File: src/rtl/haze_removal_engine_if.sv
// AXI4-Stream pixel link used on both sides of haze_removal_engine.
interface haze_removal_engine_if;
    logic [31:0] tdata;
    logic        tvalid;
    logic        tlast;
    logic        tready;

    modport master (output tdata, output tvalid, output tlast, input tready);
    modport slave  (input tdata, input tvalid, input tlast, output tready);
endinterface

File: src/rtl/haze_removal_engine.sv
// Dark-channel-prior dehazer: pass 1 estimates atmospheric light A, pass 2 outputs recovered J.
// Optional HAZE_DEBUG_T_EN: M_AXIS tdata[31:24] carries the clamped transmission t.
module haze_removal_engine #(
    parameter int unsigned FRAME_PIXELS = 262144,
    parameter int unsigned OMEGA        = 243,
    parameter int unsigned T0           = 26
) (
    input  logic                          ACLK,
    input  logic                          ARESET,
    input  logic                          enable,
    haze_removal_engine_if.slave          S_AXIS,
    haze_removal_engine_if.master         M_AXIS
);

    localparam int unsigned     CNT_W    = (FRAME_PIXELS > 1) ? $clog2(FRAME_PIXELS) : 1;
    localparam logic [CNT_W-1:0] CNT_LAST = CNT_W'(FRAME_PIXELS - 1);
    localparam logic [7:0]      OMEGA_Q  = 8'(OMEGA);
    localparam logic [7:0]      T0_Q     = 8'(T0);

    typedef enum logic {ST_ALE = 1'b0, ST_TE = 1'b1} state_t;

    function automatic logic [7:0] f_min3(input logic [7:0] a, input logic [7:0] b, input logic [7:0] c);
        logic [7:0] m;
        m = (a < b) ? a : b;
        return (m < c) ? m : c;
    endfunction

    // min(255, I*255 / max(A,1))
    function automatic logic [7:0] f_norm(input logic [7:0] i, input logic [7:0] a);
        logic [15:0] num;
        logic [15:0] den;
        logic [15:0] q;
        num = 16'(i) * 16'd255;
        den = (a == 8'd0) ? 16'd1 : 16'(a);
        q   = num / den;
        return (q > 16'd255) ? 8'd255 : q[7:0];
    endfunction

    function automatic logic signed [17:0] f_quo(input logic [7:0] i, input logic [7:0] a, input logic [7:0] t);
        logic signed [17:0] num;
        num = ($signed({10'd0, i}) - $signed({10'd0, a})) * 18'sd256;
        return num / $signed({10'd0, t});
    endfunction

    function automatic logic [7:0] f_recover(input logic [7:0] a, input logic signed [17:0] q);
        logic signed [18:0] s;
        s = $signed({11'd0, a}) + 19'(q);
        if (s < 19'sd0)        return 8'd0;
        else if (s > 19'sd255) return 8'd255;
        else                   return s[7:0];
    endfunction

    state_t             r_state;
    state_t             w_state_nxt;
    logic               w_s_tready;
    logic               w_acc_ale;
    logic               w_acc_te;
    logic               w_acc;
    logic               w_adv;
    logic               w_eof;
    logic [7:0]         w_d_in;

    logic [CNT_W-1:0]   r_cnt;
    logic [7:0]         r_a_r, r_a_g, r_a_b;
    logic [7:0]         r_dmax;
    logic               r_first;

    logic               r_s1_vld, r_s1_last;
    logic [23:0]        r_s1_pix, r_s1_a, r_s1_q;
    logic               r_s2_vld, r_s2_last;
    logic [23:0]        r_s2_pix, r_s2_a;
    logic [7:0]         r_s2_t;
    logic               r_s3_vld, r_s3_last;
    logic [23:0]        r_s3_a;
    logic signed [17:0] r_s3_qr, r_s3_qg, r_s3_qb;
    logic               r_s4_vld, r_s4_last;
    logic [23:0]        r_s4_j;
`ifdef HAZE_DEBUG_T_EN
    logic [7:0]         r_s3_t, r_s4_t;
`endif
    logic               r_m_vld, r_m_last;
    logic [31:0]        r_m_data;

    logic [7:0]         w_dn;
    logic [15:0]        w_prod;
    logic [7:0]         w_traw;
    logic [7:0]         w_t;
    logic               w_unused_hi;

    assign w_adv  = !r_m_vld || M_AXIS.tready;
    assign w_eof  = (r_cnt == CNT_LAST) || S_AXIS.tlast;
    assign w_acc  = w_acc_ale || w_acc_te;
    assign w_d_in = f_min3(S_AXIS.tdata[23:16], S_AXIS.tdata[15:8], S_AXIS.tdata[7:0]);
    assign w_unused_hi = &{1'b0, S_AXIS.tdata[31:24]};

    // Transmission from the normalized dark channel
    assign w_dn   = f_min3(r_s1_q[23:16], r_s1_q[15:8], r_s1_q[7:0]);
    assign w_prod = 16'(OMEGA_Q) * 16'(w_dn);
    assign w_traw = 8'd255 - w_prod[15:8];
    assign w_t    = (w_traw < T0_Q) ? T0_Q : w_traw;

    always_ff @(posedge ACLK) begin
        if (ARESET)      r_state <= ST_ALE;
        else if (enable) r_state <= w_state_nxt;
    end

    always_comb begin
        w_state_nxt = r_state;
        case (r_state)
            ST_ALE:  if (w_acc && w_eof) w_state_nxt = ST_TE;
            ST_TE:   if (w_acc && w_eof) w_state_nxt = ST_ALE;
            default: w_state_nxt = ST_ALE;
        endcase
    end

    always_comb begin
        w_s_tready = 1'b0;
        w_acc_ale  = 1'b0;
        w_acc_te   = 1'b0;
        case (r_state)
            ST_ALE: begin
                w_s_tready = enable;
                w_acc_ale  = S_AXIS.tvalid && enable;
            end
            ST_TE: begin
                w_s_tready = enable && w_adv;
                w_acc_te   = S_AXIS.tvalid && enable && w_adv;
            end
            default: ;
        endcase
    end

    // Pixel counter and atmospheric-light estimate
    always_ff @(posedge ACLK) begin
        if (ARESET) begin
            r_cnt   <= '0;
            r_a_r   <= 8'd255;
            r_a_g   <= 8'd255;
            r_a_b   <= 8'd255;
            r_dmax  <= 8'd0;
            r_first <= 1'b1;
        end else if (w_acc) begin
            r_cnt <= w_eof ? '0 : r_cnt + CNT_W'(1);
            if (w_acc_ale) begin
                r_first <= 1'b0;
                if (r_first || (w_d_in > r_dmax)) begin
                    r_a_r  <= S_AXIS.tdata[23:16];
                    r_a_g  <= S_AXIS.tdata[15:8];
                    r_a_b  <= S_AXIS.tdata[7:0];
                    r_dmax <= w_d_in;
                end
            end
            if (w_acc_te && w_eof) begin
                r_first <= 1'b1;
                r_dmax  <= 8'd0;
            end
        end
    end

    // A travels with each pixel so draining pass-2 pixels are immune to the next pass-1 update
    always_ff @(posedge ACLK) begin
        if (ARESET) begin
            r_s1_vld <= 1'b0;
            r_s2_vld <= 1'b0;
            r_s3_vld <= 1'b0;
            r_s4_vld <= 1'b0;
            r_m_vld  <= 1'b0;
            r_m_last <= 1'b0;
            r_m_data <= 32'd0;
        end else if (enable && w_adv) begin
            r_s1_vld  <= w_acc_te;
            r_s1_last <= w_acc_te && w_eof;
            r_s1_pix  <= S_AXIS.tdata[23:0];
            r_s1_a    <= {r_a_r, r_a_g, r_a_b};
            r_s1_q    <= {f_norm(S_AXIS.tdata[23:16], r_a_r),
                          f_norm(S_AXIS.tdata[15:8],  r_a_g),
                          f_norm(S_AXIS.tdata[7:0],   r_a_b)};

            r_s2_vld  <= r_s1_vld;
            r_s2_last <= r_s1_last;
            r_s2_pix  <= r_s1_pix;
            r_s2_a    <= r_s1_a;
            r_s2_t    <= w_t;

            r_s3_vld  <= r_s2_vld;
            r_s3_last <= r_s2_last;
            r_s3_a    <= r_s2_a;
            r_s3_qr   <= f_quo(r_s2_pix[23:16], r_s2_a[23:16], r_s2_t);
            r_s3_qg   <= f_quo(r_s2_pix[15:8],  r_s2_a[15:8],  r_s2_t);
            r_s3_qb   <= f_quo(r_s2_pix[7:0],   r_s2_a[7:0],   r_s2_t);

            r_s4_vld  <= r_s3_vld;
            r_s4_last <= r_s3_last;
            r_s4_j    <= {f_recover(r_s3_a[23:16], r_s3_qr),
                          f_recover(r_s3_a[15:8],  r_s3_qg),
                          f_recover(r_s3_a[7:0],   r_s3_qb)};
`ifdef HAZE_DEBUG_T_EN
            r_s3_t    <= r_s2_t;
            r_s4_t    <= r_s3_t;
`endif

            r_m_vld  <= r_s4_vld;
            r_m_last <= r_s4_vld && r_s4_last;
            if (r_s4_vld) begin
`ifdef HAZE_DEBUG_T_EN
                r_m_data <= {r_s4_t, r_s4_j};
`else
                r_m_data <= {8'd0, r_s4_j};
`endif
            end
        end
    end

    assign S_AXIS.tready = w_s_tready;
    assign M_AXIS.tdata  = r_m_data;
    assign M_AXIS.tvalid = r_m_vld;
    assign M_AXIS.tlast  = r_m_last;

endmodule

File: src/flat_wrapper.sv
// flat-port wrapper written by rule: the top's interface ports become plain ports
module haze_removal_engine_flat 
#(
    parameter int unsigned FRAME_PIXELS = 262144,
    parameter int unsigned OMEGA        = 243,
    parameter int unsigned T0           = 26
)
  (ACLK, ARESET, enable, S_AXIS_tdata, S_AXIS_tvalid, S_AXIS_tlast, S_AXIS_tready, M_AXIS_tdata, M_AXIS_tvalid, M_AXIS_tlast, M_AXIS_tready);
  haze_removal_engine_if S_AXIS_i ();
  haze_removal_engine_if M_AXIS_i ();
  input  logic ACLK;
  input  logic ARESET;
  input  logic enable;
  input wire logic [$bits(S_AXIS_i.tdata)-1:0] S_AXIS_tdata;
  input wire logic [$bits(S_AXIS_i.tvalid)-1:0] S_AXIS_tvalid;
  input wire logic [$bits(S_AXIS_i.tlast)-1:0] S_AXIS_tlast;
  output wire logic [$bits(S_AXIS_i.tready)-1:0] S_AXIS_tready;
  output wire logic [$bits(M_AXIS_i.tdata)-1:0] M_AXIS_tdata;
  output wire logic [$bits(M_AXIS_i.tvalid)-1:0] M_AXIS_tvalid;
  output wire logic [$bits(M_AXIS_i.tlast)-1:0] M_AXIS_tlast;
  input wire logic [$bits(M_AXIS_i.tready)-1:0] M_AXIS_tready;
  assign S_AXIS_i.tdata = S_AXIS_tdata;
  assign S_AXIS_i.tvalid = S_AXIS_tvalid;
  assign S_AXIS_i.tlast = S_AXIS_tlast;
  assign S_AXIS_tready = S_AXIS_i.tready;
  assign M_AXIS_tdata = M_AXIS_i.tdata;
  assign M_AXIS_tvalid = M_AXIS_i.tvalid;
  assign M_AXIS_tlast = M_AXIS_i.tlast;
  assign M_AXIS_i.tready = M_AXIS_tready;
  haze_removal_engine #(.FRAME_PIXELS(FRAME_PIXELS), .OMEGA(OMEGA), .T0(T0)) u_core (.ACLK(ACLK), .ARESET(ARESET), .enable(enable), .S_AXIS(S_AXIS_i), .M_AXIS(M_AXIS_i));
endmodule
File: config.mk
export PLATFORM = ihp-sg13g2
export DESIGN_NAME = haze_removal_engine_flat
export DESIGN_NICKNAME = d
export VERILOG_FILES = /design/src/rtl/haze_removal_engine_if.sv /design/src/rtl/haze_removal_engine.sv /design/src/flat_wrapper.sv
export SDC_FILE = /design/constraint.sdc
export NUM_CORES = 2
export LEC_CHECK = 0
export ABC_AREA = 1
export BUFFER_PORTS_ARGS = -buffer_cell sg13g2_buf_4
export CORE_UTILIZATION = 50
export DETAILED_ROUTE_END_ITERATION = 12
export HOLD_SLACK_MARGIN = 0.05
export PLACE_DENSITY = 0.64
export SYNTH_ARGS = -nofsm -noshare
export SYNTH_HDL_FRONTEND = slang
export SYNTH_SLANG_ARGS = --single-unit
File: constraint.sdc
create_clock -name ACLK -period 28 [get_ports ACLK]
set_input_delay 5.6 -clock ACLK [delete_from_list [all_inputs] [get_ports ACLK]]
set_output_delay 5.6 -clock ACLK [all_outputs]
set_load 0.05 [all_outputs]
==> out/results.tsv <==
stage	metric	value	unit
logic_synthesis	synth_area_per_cell	11.90	sq um
die	io_pins	73	
sta	hold_viol	0	
global_route	grt_pass1_wl	284000	um
setup_path	cpMostUsedCell	nand2_2	
drt	wl	179400	um
setup_path	crit_type	input port to flip-flop	
placed_design	place_congestion	0.4821	
sta	clock_skew	0.01810	ns
logic_synthesis	syn_inst	7935	
cts	cts_resized	0	
logic_synthesis	synth_area_leaders	dfrbpq_1 16%, nand2_1 10%, xnor2_1 9.0%	
sta	slew_headroom	71.44	%
cts	clkTransAtPathRegs	0.02	ns
layout	final_common_cell	nand2_1	
sta	rsz0062_at_grt	no	
placed_design	hpwlAfterDp	150600	um
drt	num_vias	47549	
die	dieWidth	469.5	um
setup_path	crit_slowest_cell	xnor2_1	
setup_path	reg2reg_from	u_core.r_s2_t[1]	
die	die_area	220500	sq um
global_route	gr-total-overflow	0	
logic_synthesis	ys_warn_count	1	
layout	fin_nets	8305	
die	start_util	50.49	%
cts	cts.sinks	313	
cts	clockRootBuffer	buf_16	
cts	cts_made_buffers	49	
layout	drive_above_1_share	17.00	%
global_route	grt_start_max_net_pins	9	
cts	insertion_delay	0.29	ns
worst_hold_path	worstHoldStart	u_core.r_s2_last	
cts	htreeDepth	3	
sta	worst_slack	7.123	ns
drt	drtIter0Drc	2286	
layout	num_antenna_cells	0	
sta	tns	0	ns
global_route	grt_pass1_vias	45727	
worst_hold_path	hp-class	flip-flop to flip-flop	
drt	ant_nets	0	
setup_path	cp-startpoint	S_AXIS_tdata[11]	
layout	area_growth	-4.228	%
sta	slew_viol_final	0	
cts	hold_buffers	0	
die	tap-cell-count	0	
die	die_h	469.5	um
sta	fmax	47.90	MHz
logic_synthesis	ys_types	45	
setup_path	path_max_fanout	8	
layout	fin_util	48.35	%
setup_path	required	28.15	ns
logic_synthesis	synth.largest_area_cell	dfrbpq_1	
setup_path	crit_arrival	21.02	ns
logic_synthesis	ys_ff_latch	313	
setup_path	start_kind	input port	
logic_synthesis	synth_top_area_share	16.24	%
sta	report.final.setup_viol	0	
layout	layout_common_cells	1337 x nand2_1, 808 x nor2_1, 719 x nand2_2	
placed_design	dp_worst_setup_slack	6.903	ns
drt	viasPerCell	5.752	
layout	fillers	11964	
sta	layout_min_cycle_time	20.88	ns
cts	post-cts-setup-buffers	0	
global_route	grt_use_total	10.28	%
logic_synthesis	seq_area_frac_synth	16.24	%
cts	cts_tree	done	
setup_path	max_stage_delay	0.24	ns
run_status	status	finished, final reports clean	
global_route	antenna_found_initial	1	
drt	drt_pass1_iterations	5	
sta	hold_slack	0.2865	ns
drt	route.detailed.drc	0	
sta	worst_pin_slew	0.7160	ns
cts	cts_max_path_buffers	3	
die	core-area	187000	sq um
sta	fin_crit_sh	74.56	%
flow_run	cap_viol_max_count	0	
logic_synthesis	mappedNetlistArea	94410	sq um
drt	wl_per_cell	21.70	um
setup_path	crit_path_end_kind	flip-flop	
placed_design	port_buffers	56	
sta	drv_fanout	0	
die	rows	114	
logic_synthesis	synth_ff_type	dfrbpq_1	
[cell families (layout without fill, tap and decap cells)]
family	count (synthesis)	after routing	synth area share (%)
flip-flops	313	313	16.24
AND/OR/NAND/NOR	4228	4228	38.95
multiplexers	15	15	0.3017
AO/OA/AOI/OAI	1338	1338	14.06
buffers and inverters	1256	1269	18.39
other	2	321	0.01538
XOR/XNOR	783	783	12.04
[per-layer routing]
| layer | track usage, % | up-vias | wire, um |
|---|---|---|---|
| Metal1 | - | 25615 | - |
| Metal4 | 0.3655 | 4 | 7425 |
| Metal3 | 16.37 | 960 | 76820 |
| Metal5 | 0 | - | 40 |
| Metal2 | 25.21 | 20970 | 95070 |
[synth_stat cells, types with 10 or more instances]
cell type / instances
nand2b_2: 42
nand2_1: 1337
nor2_2: 140
a221oi_1: 10
buf_1: 101
buf_16: 157
inv_8: 34
xnor2_1: 585
inv_4: 67
dfrbpq_1: 313
inv_1: 600
buf_8: 141
a22oi_1: 91
nand2b_1: 206
nor2_1: 808
inv_2: 88
nor2b_1: 197
and2_1: 43
a21oi_2: 125
nor2b_2: 32
o21ai_1: 511
nand2_2: 719
nor3_1: 50
a21o_1: 56
xor2_1: 198
nand3b_1: 30
nand3_1: 521
or2_2: 18
buf_2: 14
a21oi_1: 538
nand4_1: 44
nor3_2: 12
buf_4: 51
nor4_1: 10
[layout make-up]
cell class	instances	area [sq um]	area share, %
Clock buffer	50	2246	2.484
Clock inverter	1	10.89	0.01204
Inverter	790	5285	5.846
Multi-Input combinational cell	6364	61700	68.24
Sequential cell	313	15330	16.96
Tie cell	321	2330	2.577
Timing Repair Buffer	428	3513	3.885
[final timing paths]
kind	slack, ns	to	depth (start not counted)
hold reg to reg	0.29	u_core.r_s3_last	2
hold / removal	0.29	u_core.r_s3_last	2
setup / recovery	7.12	u_core.r_s1_q[8]	168
setup reg to reg	10.04	u_core.r_s3_qg[15]	144
[metrics by stage]
step	cells	area, sq um
global route	8267	90420
global placement	8216	88160
detailed placement	8216	88160
CTS	8267	90420
finish	8267	90420
floorplan	8254	96720
[state kept, by name, summed over array words and instances, names as in the netlist, 8 cells and up]
name / flops
u_core.M_AXIS.tdata: 24
u_core.r_s1_a: 24
u_core.r_s1_pix: 24
u_core.r_s1_q: 24
u_core.r_s2_a: 24
u_core.r_s2_pix: 24
u_core.r_s3_a: 24
u_core.r_s4_j: 24
u_core.r_cnt: 18
u_core.r_s3_qb: 17
u_core.r_s3_qg: 17
u_core.r_s3_qr: 17
u_core.r_a_b: 8
u_core.r_a_g: 8
u_core.r_a_r: 8
u_core.r_dmax: 8
u_core.r_s2_t: 8
[worst max-delay path: cells and delay by family]
family / cells / cell delay (ns)
and+or+nand+nor: 127 / 10.05
buffers and inverters: 19 / 2.48
xor gates and xnor gates: 10 / 1.53
AOI/OAI and AO/OA: 12 / 1.34
Power is not shown: default switching activity piles up to over one toggle a cycle in this logic, so the estimate is an artifact.
